==> config.mk <==
export PLATFORM = ihp-sg13g2
export DESIGN_NAME = pow_root_iter
export DESIGN_NICKNAME = d
export VERILOG_FILES = /design/src/rtl/pow_root_iter.sv
export SDC_FILE = /design/constraint.sdc
export NUM_CORES = 1
export LEC_CHECK = 0
export ABC_AREA = 1
export BUFFER_PORTS_ARGS = -buffer_cell sg13g2_buf_1
export CORE_MARGIN = 20
export CORE_UTILIZATION = 44
export CTS_CLUSTER_DIAMETER = 120
export DETAILED_ROUTE_END_ITERATION = 7
export PLACE_DENSITY = 0.74
export SETUP_SLACK_MARGIN = 0.4
export SYNTH_ARGS = -nofsm -noshare
export SYNTH_HDL_FRONTEND = slang
export SYNTH_SLANG_ARGS = --single-unit
export TNS_END_PERCENT = 50
==> constraint.sdc <==
create_clock -name clk -period 8.45 [get_ports clk]
set_input_delay 1.69 -clock clk [delete_from_list [all_inputs] [get_ports clk]]
set_output_delay 1.69 -clock clk [all_outputs]
set_load 0.1 [all_outputs]
==> src/rtl/pow_root_iter.sv <==
// Iterative 2^LEVELS-th root: one bit-serial restoring square root reused LEVELS
// times, each level's root feeding the next level's radicand. Valid/ready on both sides.
module pow_root_iter #(
  parameter  int LEVELS = 3,
  parameter  int DATA_W = 64,
  localparam int OUT_W  = DATA_W >> LEVELS
) (
  input  logic              clk,
  input  logic              rst,
  input  logic [DATA_W-1:0] i_data,
  input  logic              i_valid,
  output logic              o_ready,
  output logic              o_valid,
  output logic [OUT_W-1:0]  o_root,
  output logic              o_exact,
  input  logic              i_ready
);

  localparam int HALF_W = DATA_W / 2;
  localparam int RW     = HALF_W + 2;
  localparam int IT_W   = (HALF_W > 1) ? $clog2(HALF_W) : 1;
  localparam int LV_W   = $clog2(LEVELS + 1);

  localparam logic [1:0] ST_IDLE = 2'd0;
  localparam logic [1:0] ST_CALC = 2'd1;
  localparam logic [1:0] ST_DONE = 2'd2;

  logic [1:0]        state;
  logic [DATA_W-1:0] rad;      // radicand, left-aligned; top two bits consumed per cycle
  logic [RW-1:0]     rem;
  logic [HALF_W-1:0] root;
  logic [IT_W-1:0]   iter;
  logic [LV_W-1:0]   level;
  logic              exact_acc;

  logic [RW-1:0]     rem_sh;
  logic [RW-1:0]     trial;
  logic              fits;
  logic [RW-1:0]     rem_nxt;
  logic [HALF_W-1:0] root_nxt;
  logic [DATA_W-1:0] rad_load;
  logic              last_iter;
  logic              last_level;
  logic              exact_nxt;
  int                half_w;

  // One restoring step: bring down two radicand bits, trial-subtract 4*root+1.
  // NOTE: every always_comb output gets a value on every path, so no latches form.
  always_comb begin
    half_w     = DATA_W >> (int'(level) + 1);
    rem_sh     = {rem[RW-3:0], rad[DATA_W-1 -: 2]};
    trial      = {root, 2'b01};
    fits       = (rem_sh >= trial);
    rem_nxt    = fits ? (rem_sh - trial) : rem_sh;
    root_nxt   = {root[HALF_W-2:0], fits};
    last_iter  = (int'(iter) == half_w - 1);
    last_level = (int'(level) == LEVELS - 1);
    exact_nxt  = exact_acc & (rem_nxt == '0);
    // Next level's radicand is half_w bits wide; align it to the top of rad.
    rad_load   = {{(DATA_W-HALF_W){1'b0}}, root_nxt} << (DATA_W - half_w);
  end

  assign o_ready = (state == ST_IDLE);
  assign o_valid = (state == ST_DONE);

  // NOTE: sequential state uses non-blocking assignments so all registers update together.
  always_ff @(posedge clk) begin
    if (rst) begin
      state     <= ST_IDLE;
      rad       <= '0;
      rem       <= '0;
      root      <= '0;
      iter      <= '0;
      level     <= '0;
      exact_acc <= 1'b0;
      o_root    <= '0;
      o_exact   <= 1'b0;
    end else begin
      case (state)
        ST_IDLE: begin
          if (i_valid) begin
            rad       <= i_data;
            rem       <= '0;
            root      <= '0;
            iter      <= '0;
            level     <= '0;
            exact_acc <= 1'b1;
            state     <= ST_CALC;
          end
        end
        ST_CALC: begin
          if (last_iter) begin
            exact_acc <= exact_nxt;
            rem       <= '0;
            root      <= '0;
            iter      <= '0;
            rad       <= rad_load;
            level     <= level + 1'b1;
            if (last_level) begin
              o_root  <= root_nxt[OUT_W-1:0];
              o_exact <= exact_nxt;
              state   <= ST_DONE;
            end
          end else begin
            rem  <= rem_nxt;
            root <= root_nxt;
            rad  <= {rad[DATA_W-3:0], 2'b00};
            iter <= iter + 1'b1;
          end
        end
        ST_DONE: begin
          if (i_ready) state <= ST_IDLE;
        end
        default: state <= ST_IDLE;
      endcase
    end
  end

endmodule
# Word level (Yosys, flattened, before mapping)
# Index checks and enable logic that the tools add are counted.
[classes]
magnitude_cmp = 1
eq_ne = 8
n_addsub = 6
reduce_logical = 7
shift = 2
mux = 24
bitwise_logic = 1
[ops]
columns = ["op", "count"]
rows = [
  ["$mux 32", 4],
  ["$mux 64", 2],
  ["$pmux 32 s2", 2],
  ["$pmux 64 s2", 1],
  ["$shl 32x32->64", 1],
  ["$ge 34x34->1", 1],
  ["$logic_not 34->1", 1],
  ["$mux 34", 1],
  ["$sub 34x34->34", 1],
  ["$eq 6x32->1", 1],
  ["$shr 7x3->32 const A", 1],
  ["$sub 32x2->32 const B", 1],
  ["$sub 8x32->32 const A", 1],
  ["$mux 2", 6],
  ["$mux 5", 2],
  ["$pmux 5 s2", 1],
  ["$ne 2x2->1 const B", 3],
  ["$pmux 2 s3", 1],
  ["$reduce_and 3->1", 2],
  ["$add 5x1->5 const B", 1],
  ["$eq 2x2->1 const B", 2],
  ["$pmux 2 s2", 1],
  ["$reduce_and 4->1", 1],
  ["$add 2x1->3 const B", 1],
  ["other kinds (9)", 10],
]
[totals]
input_bits = 68
wordCells = 58
regBits = 147
out_inout_bits = 11

# Longest topological paths before layout
# Gate-level depths: netlist (run 1).
[depth]
word_depth = 6
depth_mapped = 41
ltp_nobuf = 38

# Worst setup path after synthesis (run 1)
# Ideal clock, no wire load.
[synth_timing]
kind = "register to register"
startpoint = "register root[0]"
endpoint = "register o_exact"
setup_slack_ps = 5758
required_time_ps = 8324
arrival_ps = 2566
synth_period_minus_slack_ps = 2692
setup_ps = 126
n_path_buf = 4
stages_incl_launch_ff = 40
cell_sequence = "dfrbpq_1 buf_8 inv_4 nand2_2 nand2_2 nand3_1 nand2_2 nand2_2 nand2_2 nand3_1 nand2_2 nand3_1 nand2_2 nand3_1 nand2_2 nand3_1 nand2_2 nand2_2 (+4 left out) nand2_2 nand3_1 nand2_2 nand2_2 nand2_2 nand2_2 nand2_2 nand2_2 buf_8 nand2_2 buf_8 buf_2 nand2b_1 xor2_1 nand3_1 nor2b_1 nand3_1 a21oi_1"
[synth_between]
elab_chain_len = 4
word_cells_on_any_way = 5
classes_between = "add/sub: 1; order compare: 1; mux: 1; bitwise: 1; reduce/logical: 1"
[synth_rtl]
columns = ["element", "line_no", "text"]
rows = [
  ["start, declared", "31", "logic [HALF_W-1:0] root;"],
  ["start signal, assigned", "106", "root <= root_nxt;"],
  ["$sub 34x34->34 / $ge 34x34->1 (equally long branches)", "54, 53", ""],
  ["$mux 34 *", "54", "rem_nxt = fits ? (rem_sh - trial) : rem_sh;"],
  ["$logic_not 34->1 *", "58", "exact_nxt = exact_acc & (rem_nxt == '0);"],
  ["$and 1x1->1 *", "58", ""],
  ["end signal, assigned", "101", "o_exact <= exact_nxt;"],
  ["end, declared", "15", "output logic o_exact,"],
]
# Mark *: on every way between the ends. The rest lies on a longest branch, timed or not.
# A chain may end at the register's enable or synchronous reset.

# Final worst setup path (run 1)
[layout_timing]
startpoint = "register root[1]"
endpoint = "register exact_acc"
[layout_between]
elab_chain_len = 6
word_cells_on_any_way = 7
classes_between = "add/sub: 1; order compare: 1; mux: 3; bitwise: 1; reduce/logical: 1"
[layout_rtl]
columns = ["element", "line_no", "text"]
rows = [
  ["$sub 34x34->34 / $ge 34x34->1 (equally long branches)", "54, 53", ""],
  ["$mux 34 *", "54", ""],
  ["$logic_not 34->1 *", "58", ""],
  ["$and 1x1->1 *", "58", ""],
  ["$mux 1 *", "92", "if (last_iter) begin"],
  ["$pmux 1 s2 *", "79", "case (state)"],
  ["end signal, assigned", "93", "exact_acc <= exact_nxt;"],
  ["end, declared", "34", "logic exact_acc;"],
]
# Mark *: on every way between the ends. The rest lies on a longest branch, timed or not. The select of a mux whose other input is x is not followed.

==> metrics.txt, run 1 <==
post-cts repair resize count 0; worst endpoint required time slightly below 9 ns; number of max-slew violations in the final report 0; launch point of the critical path root[1]$_SDFFE_PP0P_; Setup Buffers After CTS 0; number of optimization iterations in the first detailed-route pass 5; x dimension of the die between 200 and 250 um; worst max-slew margin expressed relative to the limit about 80%; critical path class flop to flop; Syn Area/Cell around 13 um2; CTS H-Tree Depth 5; wire length of the first global-routing pass between 60,000 and 70,000 um; count of nets left with antenna violations after detail routing 0; combined global-route utilization of all metal layers a little under a tenth; highest clock rate between 200 and 300 MHz; CTS clk-pin slew, worst paths roughly 0.03 ns; total global routing overflow 0; cell area after synthesis between 15,000 and 20,000 um2; total of endpoints with negative setup slack in the final report 0; core box area between 30,000 and 40,000 um2; Worst Path Max Fanout 8; share of final-layout standard cells stronger than drive strength 1 6.477%; Crit path arrival time roughly 3.8 ns; cell repeated most along the worst path nand2_2; root buf cell buf_8; number of remaining DRC errors 0; quantity of I/O buffers inserted on ports 78; Row Count 50; area grow syn2layout 18.81%; Tap Count 0; Period Utilization, post-route 41.50%; max-fanout violation count 1; violated checks max-fanout violations; minimum setup slack after placement 5.016 ns; number of synthesized register bits 147; worst-skew pair later-pin latency between 0.3 and 0.4 ns; boundary pin count 79; clock tree from TritonCTS built; Setup TNS 0 ns; Post-Route WL 38,600 um; pin count of the biggest net entering global routing 17; startpoint of the worst-slack reg-to-reg timing path root[1]$_SDFFE_PP0P_; PnR worst setup slack between 4 and 5 ns; post-placement cell count approximately 1,500; Gate Count Post-Synth 1,242; number of hold violations in the final report 0; Post-Layout Cell Count between 1,500 and 2,000; antenna violations before repair 0; standby leakage power approximately 1100 nW; starting density of the core a little under half; max_cap viols 0; warning count from the yosys run 1; vias per std cell about 5.9; Fin Clk Skew between 0.01 and 0.015 ns; Fin Hold WS 0.2962 ns; master of the slowest instance on the critical path dfrbpq_1; status complete, but fails checks; total power consumption of the routed design between 3 and 4 mW; Hold/Removal Path Class flop to flop; starting DRC count in detailed routing between 600 and 700; maximum buffer depth of the clock tree 3; routability cong. roughly 0.55; Die ar. 55,170 um2; Inserted Clock Buffers 49; delay of the slowest cell on the worst path ~0.28 ns; Finished Cell Area 19,860 um2; utilization after layout 54.04%; power density cells around 160 nW/um2; kind of capture point of the worst setup path flop; count of antenna diodes in the layout 0; Placed Area ~18,000 um2; distinct cell type count of the synthesized netlist 30; vertical die dimension 234.9 um; transition at the pin with the smallest max-transition slack 0.4456 ns; HPWL after DPL about 30,000 um; post-route minimum period 3.506 ns; number of global-route vias before repair about 9,000; Setup crit start kind flop; maximum vdd ir drop 0.006847 V; detail-routed net length per standard cell roughly 25 um; part of the Yosys area used for sequential elements 43.10%; startpoint of the lowest-slack hold path rad[8]$_SDFFE_PP0P_; via total after detailed routing a little over 9,000; unrepaired setup endpoints after global routing no; # clock sinks 147; Nets between 1,500 and 2,000; # hold bufs at CTS 0
==> report_power, final <==
part	switching [mW]	internal [mW]
Clock	0.256	0.566
Sequential	0.0334	1.04
Combinational	0.844	0.463
==> state kept, by name, summed over array words and instances, names as in the netlist <==
signal     count
state          2
root          32
rad           64
o_root         8
o_exact        1
level          2
iter           5
rem           32
exact_acc      1
==> worst max-delay path: cells and delay by family (launching register included) <==
family                    cells  cell delay (ns)
AOI/OAI and AO/OA             1             0.10
xor gates and xnor gates      1             0.15
buffers and inverters         2             0.43
DFF                           1             0.28
and+or+nand+nor              33             2.42
==> cell families after synthesis <==
logic type      Yosys count  share of synthesized area (%)
simple gates            515                          25.09
compound gates          356                          20.58
buf+inv                 188                          8.144
flops                   147                          43.10
xor+xnor                 35                          3.040
other cells               1                        0.04343
==> cell usage after synthesis (all sizes together) <==
| cell type | count | share of area, % |
|---|---|---|
| o21ai | 87 | 4.7 |
| nor2 | 128 | 5.6 |
| nand3b | 1 | 0.076 |
| nor2b | 13 | 0.73 |
| xor2 | 8 | 0.69 |
| nand2 | 247 | 12 |
| nor3 | 4 | 0.22 |
| a22oi | 61 | 4.0 |
| buf | 88 | 4.9 |
| nor4 | 3 | 0.20 |
| tiehi | 1 | 0.043 |
| inv | 100 | 3.3 |
| and3 | 1 | 0.076 |
| a221oi | 18 | 1.6 |
| a21o | 1 | 0.076 |
| nand2b | 37 | 2.0 |
| nand3 | 73 | 4.0 |
| xnor2 | 27 | 2.3 |
| a21oi | 189 | 10 |
| dfrbpq | 147 | 43 |
| and2 | 4 | 0.22 |
| nand4 | 4 | 0.26 |
==> cells in the final DEF, fill, tap and decap left out, types with 4 or more instances in the layout <==
| cell | instances |
|---|---|
| nand2_1 | 200 |
| xor2_1 | 8 |
| buf_8 | 33 |
| xnor2_1 | 27 |
| nand4_1 | 4 |
| nand3_1 | 73 |
| nand2b_1 | 37 |
| and2_1 | 4 |
| o21ai_1 | 87 |
| dfrbpq_1 | 147 |
| a22oi_1 | 61 |
| a221oi_1 | 18 |
| buf_1 | 182 |
| tiehi | 147 |
| buf_16 | 16 |
| a21oi_1 | 189 |
| nand2_2 | 47 |
| nor2b_1 | 12 |
| inv_1 | 112 |
| nor2_1 | 126 |
| nor3_1 | 4 |
==> final cells by class <==
type | instances | area (um2)
clock buffer | 49 | 1504
fill | 2121 | 16880
multi-input combinational | 906 | 8143
sequential | 147 | 7201
tie | 147 | 1067
inverter | 100 | 549.8
clock inverter | 13 | 70.76
timing repair buffer | 182 | 1321
==> metal layers <==
layer	vias up	wire length [um]	global-route usage (%)
Metal1	4711	-	-
Metal4	7	1778	0.3180
Metal2	4123	19520	22.59
Metal5	-	79	0
Metal3	292	17230	14.95
==> final timing paths <==
check	to	slack (ns)	cells past startpoint
max	exact_acc$_SDFFE_PP0P_	4.94	37
min	rad[10]$_SDFFE_PP0P_	0.30	2
max reg2reg	exact_acc$_SDFFE_PP0P_	4.94	37
min reg2reg	rad[10]$_SDFFE_PP0P_	0.30	2
Power figures use the tool's default switching activity.
==> inputs of run 2 (changes only) <==
--- a/config.mk
+++ b/config.mk
@@ -11,7 +11,7 @@
 export CORE_UTILIZATION = 44
 export CTS_CLUSTER_DIAMETER = 120
 export DETAILED_ROUTE_END_ITERATION = 7
-export PLACE_DENSITY = 0.74
+export PLACE_DENSITY = 0.76
 export SETUP_SLACK_MARGIN = 0.4
 export SYNTH_ARGS = -nofsm -noshare
 export SYNTH_HDL_FRONTEND = slang
==> constraint.sdc (replaced) <==
create_clock -name clk -period 2.97 [get_ports clk]
set_input_delay 0.594 -clock clk [delete_from_list [all_inputs] [get_ports clk]]
set_output_delay 0.594 -clock clk [all_outputs]
set_load 0.1 [all_outputs]
==> run 2 against run 1 <==
Global-route usage is 0.36 points higher. Clock power grew to 2.8 times the previous value. Sequential power grew to 2.8 times the previous value. Critical path depth is 4 higher. Worst setup slack worse by 5.2 ns. Via count is 11% higher. Die area stayed put. Routed wire length is 7.8% higher. The flow finishes with violations (max-fanout violations, negative setup slack). Cell count is 9.5% higher. Register-to-register slack worse by 5.2 ns. Flip-flop and latch count stayed put.
==> metrics.txt, run 2 (synthesis gave the netlist of run 1 again) <==
clock tree from TritonCTS built; unrepaired setup endpoints after global routing yes; critical path class flop to flop; starting density of the core between 40% and 50%; post-placement cell count between 1,500 and 2,000; count of nets left with antenna violations after detail routing 0; starting DRC count in detailed routing 1,005; Period Utilization, post-route 109.8%; Crit path arrival time about 3.5 ns; number of hold violations in the final report 0; pin count of the biggest net entering global routing 17; number of global-route vias before repair 9,488; total of endpoints with negative setup slack in the final report 6; number of remaining DRC errors 0; Hold/Removal Path Class flop to flop; number of max-slew violations in the final report 0; minimum setup slack after placement -0.01687 ns; Fin Clk Skew about 0.0083 ns; standby leakage power 1079 nW; root buf cell buf_8; core box area ~37,000 um2; # clock sinks 147; most common cell after layout, fill and taps aside buf_1; detail-routed net length per standard cell 24.60 um; relative contribution of the clock network to total power slightly above 20%; switching component of the power around 4 mW; Setup crit start kind flop; CTS H-Tree Depth 5; Row Count 50; total global routing overflow 0; x dimension of the die roughly 230 um; commonest cells after routing, fill and taps aside 287 x buf_1, 184 x a21oi_1, 183 x nand2_1, 147 x tiehi, 143 x dfrbpq_1; quantity of I/O buffers inserted on ports 78; status complete, but fails checks; worst endpoint required time around 3.2 ns; Tap Count 0; area grow syn2layout 28.44%; Post-Layout Cell Count between 1,500 and 2,000; antenna violations before repair 0; Nets 1,748; cell-internal power approximately 7.4 mW; delay of the slowest cell on the worst path around 0.20 ns; worst-skew pair later-pin latency 0.37 ns; maximum vdd ir drop 0.01725 V; buffer and inverter count on the worst path 28; max_cap viols 0; max-fanout violation count 1; kind of capture point of the worst setup path flop; vias per std cell ~6.0; cell repeated most along the worst path buf_1; routability cong. 0.5416; sequential cell fraction of total power 27.0%; via total after detailed routing 10,140; cell family contributing the most delay on the critical path buffers and inverters; Worst Path Max Fanout 3; power density cells 528.2 nW/um2; power share of the combinational group 52.4%; wire length of the first global-routing pass between 60,000 and 70,000 um; CTS clk-pin slew, worst paths roughly 0.03 ns; maximum buffer depth of the clock tree 3; boundary pin count 79; highest clock rate between 300 and 400 MHz; violated checks max-fanout violations, negative setup slack; switching power share of the total about a third; number of optimization iterations in the first detailed-route pass 5; Die ar. between 50,000 and 60,000 um2; vertical die dimension between 200 and 250 um; count of antenna diodes in the layout 0; combined global-route utilization of all metal layers ~9.6%; share of final-layout standard cells stronger than drive strength 1 a little over a tenth; PnR worst setup slack -0.2910 ns; HPWL after DPL between 30,000 and 40,000 um; master of the slowest instance on the critical path dfrbpq_2; biggest regs rad (64), rem (32), root (32); worst max-slew margin expressed relative to the limit between 80% and 90%; post-route minimum period between 3 and 4 ns; max FFs per register between 60 and 70; transition at the pin with the smallest max-transition slack between 0.4 and 0.5 ns; Inserted Clock Buffers 49; Post-Route WL 41,590 um; largest reg by FF count rad
==> run 2: cell types whose count changed in the layout (fill, tap and decap cells not counted), moves of 6 or more <==
cell and change:
buf_1 +105, buf_16 +6, buf_2 +28, buf_8 +8
nand2_1 -17, nand2_2 +17, nor2_1 -6, nor2_2 +6
==> run 2: layout make-up <==
type	count	area [um2]
clock inverters	13	70.76
tie cells	147	1067
inverters	100	564.3
repair buffers	329	2798
flip-flops and latches	147	7209
fillers	2004	15280
clock buffers	49	1504
multi-input cells	906	8254
==> run 2: metal layers <==
| metal | GRT usage, % | vias up | routed length (um) |
|---|---|---|---|
| Metal5 | 0 | - | 121 |
| Metal4 | 0.7951 | 22 | 3722 |
| Metal3 | 15.18 | 574 | 17950 |
| Metal2 | 23.45 | 4526 | 19800 |
| Metal1 | - | 5015 | - |
==> run 2: power by group through the flow <==
stage	clock, mW	sequential [mW]	combinational [mW]
after detailed placement	0	3.08	3.81
after floorplan	0	3.04	3.31
after CTS	2.35	3.06	4.62
final	2.34	3.06	5.94
after global routing	2.45	3.08	6.37
after global placement	0	3.08	3.76
==> run 2: timing repair <==
item | CTS | global route
pin swaps | 8 | 50
gates resized for setup | 23 | 68
setup endpoints to repair | 35 | 42
setup buffers | 98 | 18
hold buffers | 0 | 0
==> run 2: worst min-delay path, delay by kind of cell (launching register included) <==
family | cells | cell delay, ns
DFF | 1 | 0.17
and+or+nand+nor | 1 | 0.04
AOI/OAI and AO/OA | 1 | 0.05
==> run 2: through the flow <==
stage	area, um2	TNS [ns]	total power, mW	hold slack [ns]	util (%)
after CTS	20940	0	10.02	0.2912	56.98
final	21470	-0.6677	11.34	0.2921	58.42
after floorplan	17820	0	6.351	0.2757	-
after global placement	18550	0	6.832	0.2813	50.48
after global routing	21470	-2.790	11.90	0.3029	58.42
after detailed placement	18550	-0.02891	6.890	0.2851	50.48
==> run 2: final timing paths <==
path | start | to | slack [ns] | depth (start not counted)
min reg2reg | rad[24]$_SDFFE_PP0P_ | rad[26]$_SDFFE_PP0P_ | 0.29 | 2
max reg2reg | root[0]$_SDFFE_PP0P_ | o_exact$_SDFFE_PP0P_ | -0.29 | 41
max | root[0]$_SDFFE_PP0P_ | o_exact$_SDFFE_PP0P_ | -0.29 | 41
min | rad[24]$_SDFFE_PP0P_ | rad[26]$_SDFFE_PP0P_ | 0.29 | 2
==> inputs of run 3 (changes only) <==
--- a/config.mk
+++ b/config.mk
@@ -6,11 +6,13 @@
 export NUM_CORES = 1
 export LEC_CHECK = 0
 export ABC_AREA = 1
+export ABC_CLOCK_PERIOD_IN_PS = 2970
 export BUFFER_PORTS_ARGS = -buffer_cell sg13g2_buf_1
 export CORE_MARGIN = 20
 export CORE_UTILIZATION = 44
 export CTS_CLUSTER_DIAMETER = 120
 export DETAILED_ROUTE_END_ITERATION = 7
+export MAX_ROUTING_LAYER = Metal4
 export PLACE_DENSITY = 0.76
 export SETUP_SLACK_MARGIN = 0.4
 export SYNTH_ARGS = -nofsm -noshare
==> run 3 against run 2 <==
The run still ends with max-fanout violations, negative setup slack unresolved. Cell count unchanged. Sequential share of layout area about the same. Non-clock buffer count unchanged. Register-to-register slack got worse by 0.02 ns. Combinational power about the same. Die area unchanged. Sequential power about the same. Flip-flop and latch count unchanged. Critical endpoint unchanged.
==> metrics.txt, run 3 (synthesis gave the netlist of run 1 again) <==
standby leakage power between 1000 and 1500 nW; count of nets left with antenna violations after detail routing 0; highest clock rate between 300 and 400 MHz; Post-Route WL approximately 42,000 um; antenna violations before repair 0; HPWL after DPL 30,150 um; Nets 1,748; violated checks max-fanout violations, negative setup slack; detail-routed net length per standard cell approximately 25 um; CTS H-Tree Depth 5; clock tree from TritonCTS built; maximum vdd ir drop 0.01728 V; CTS clk-pin slew, worst paths ~0.03 ns; minimum setup slack among reg-to-reg paths -0.31 ns; Period Utilization, post-route 110.5%; number of hold violations in the final report 0; maximum buffer depth of the clock tree 3; Tap Count 0; post-route minimum period approximately 3.3 ns; starting DRC count in detailed routing roughly 800; Worst R2R Path Depth between 40 and 50; cell repeated most along the worst path buf_1; minimum setup slack after placement -0.01687 ns; buffer and inverter count on the worst path 28; number of global-route vias before repair between 9,000 and 10,000; Fin Hold WS between 0.2 and 0.3 ns; root buf cell buf_8; routability cong. 0.6762; share of final-layout standard cells stronger than drive strength 1 between 10% and 20%; Row Count 50; vias per std cell ~6; max-fanout violation count 1; Crit path arrival time approximately 3.5 ns; startpoint of the worst-slack reg-to-reg timing path root[0]$_SDFFE_PP0P_; via total after detailed routing 10,160; quantity of I/O buffers inserted on ports between 70 and 80; total global routing overflow 0; max FFs per register 64; power density cells approximately 530 nW/um2; core box area about 37,000 um2; sequential cell area in the final layout 7209 um2; Metal3 wire length between 15,000 and 20,000 um; number of max-slew violations in the final report 0; total of endpoints with negative setup slack in the final report 5; Post-Layout Cell Count about 1,700; fillers between 2,000 and 2,500; Worst Path Max Fanout 3; total power consumption of the routed design 11.34 mW; Critical Path Stages ~40; utilization after layout roughly three fifths; area occupied by multi-input gates ~8300 um2; total length of routed Metal4 wires 3716 um; end of the critical path o_exact$_SDFFE_PP0P_; # clock sinks ~150; pin count of the biggest net entering global routing 17; # hold bufs at CTS 0; cell family contributing the most delay on the critical path buffers and inverters; number of optimization iterations in the first detailed-route pass 5; master of the slowest instance on the critical path dfrbpq_2; Finished Cell Area between 20,000 and 25,000 um2; launch point of the critical path root[0]$_SDFFE_PP0P_; delay of the slowest cell on the worst path ~0.20 ns; max_cap viols 0; most common cell after layout, fill and taps aside buf_1; worst endpoint required time between 3 and 4 ns; starting density of the core 45.49%; biggest regs rad (64), rem (32), root (32); Setup TNS -0.6698 ns; area grow syn2layout 28.48%; unrepaired setup endpoints after global routing yes; vertical die dimension ~230 um; Placed Area 18,550 um2; worst max-slew margin expressed relative to the limit 82.80%; Fin Clk Skew around 0.019 ns; Hold/Removal Path Class flop to flop; Inserted Clock Buffers roughly 50; worst-skew pair later-pin latency around 0.38 ns; critical path class flop to flop; Setup crit start kind flop; largest reg by FF count rad; status complete, but fails checks; wire length on Metal2 around 20,000 um; worst r2r dst o_exact$_SDFFE_PP0P_; transition at the pin with the smallest max-transition slack about 0.43 ns; number of remaining DRC errors 0; PnR worst setup slack -0.3108 ns; commonest cells after routing, fill and taps aside 287 x buf_1, 183 x nand2_1, 183 x a21oi_1, 147 x tiehi, 143 x dfrbpq_1; x dimension of the die 234.9 um; post-placement cell count roughly 1,500; count of antenna diodes in the layout 0; startpoint of the lowest-slack hold path rad[24]$_SDFFE_PP0P_; boundary pin count slightly below 80; kind of capture point of the worst setup path flop; combined global-route utilization of all metal layers 13.30%; Die ar. 55,170 um2; wire length of the first global-routing pass between 60,000 and 70,000 um
## run 3: cell types whose count changed in the layout (fill, tap and decap cells not counted)
cell,change
a21oi_1,-1
a21oi_2,+1
## run 3: how the worst min path moves through the flow
stage          slack [ns]                    to  cells past startpoint
2_1_floorplan        0.28   rad[2]$_SDFFE_PP0P_                      2
3_3_place_gp         0.28  rad[25]$_SDFFE_PP0P_                      2
3_5_place_dp         0.29  rad[26]$_SDFFE_PP0P_                      2
4_1_cts              0.29   rad[7]$_SDFFE_PP0P_                      2
5_1_grt              0.29  rad[34]$_SDFFE_PP0P_                      2
6_report             0.29  rad[26]$_SDFFE_PP0P_                      2
## run 3: power breakdown
group          total [mW]  switching, mW  internal (mW)
Sequential           3.06         0.0961           2.97
Combinational        5.94           3.12           2.82
Clock                2.34          0.729           1.61
Total                11.3           3.95           7.40
## run 3: layout make-up
cell class                 instances  area share (%)
timing repair buffer             329           13.03
clock inverter                    13          0.3296
multi-input combinational        906           38.47
tie                              147           4.969
clock buffer                      49           7.005
sequential                       147           33.57
inverter                         100           2.628
## run 3: worst reg2reg max path, delay by kind of cell, from the launching register on
family / cells / stage delay [ns]
buffers and inverters: 28 / 1.92
xor gates and xnor gates: 1 / 0.12
and+or+nand+nor: 11 / 0.83
AOI/OAI and AO/OA: 1 / 0.09
DFF: 1 / 0.20
## run 3: what timing repair did
item | in CTS | in global routing
endpoints found under the setup margin | 35 | 42
pin swaps | 8 | 51
setup buffers | 98 | 18
gates cloned | 0 | 0
resized for setup | 23 | 68
## run 3: per-layer routing
| layer | track usage, % | share of wire, % | vias up |
|---|---|---|---|
| Metal5 | - | 0 | - |
| Metal4 | 0.8031 | 8.9 | 0 |
| Metal3 | 14.99 | 43 | 594 |
| Metal2 | 23.65 | 48 | 4558 |
| Metal1 | - | - | 5011 |
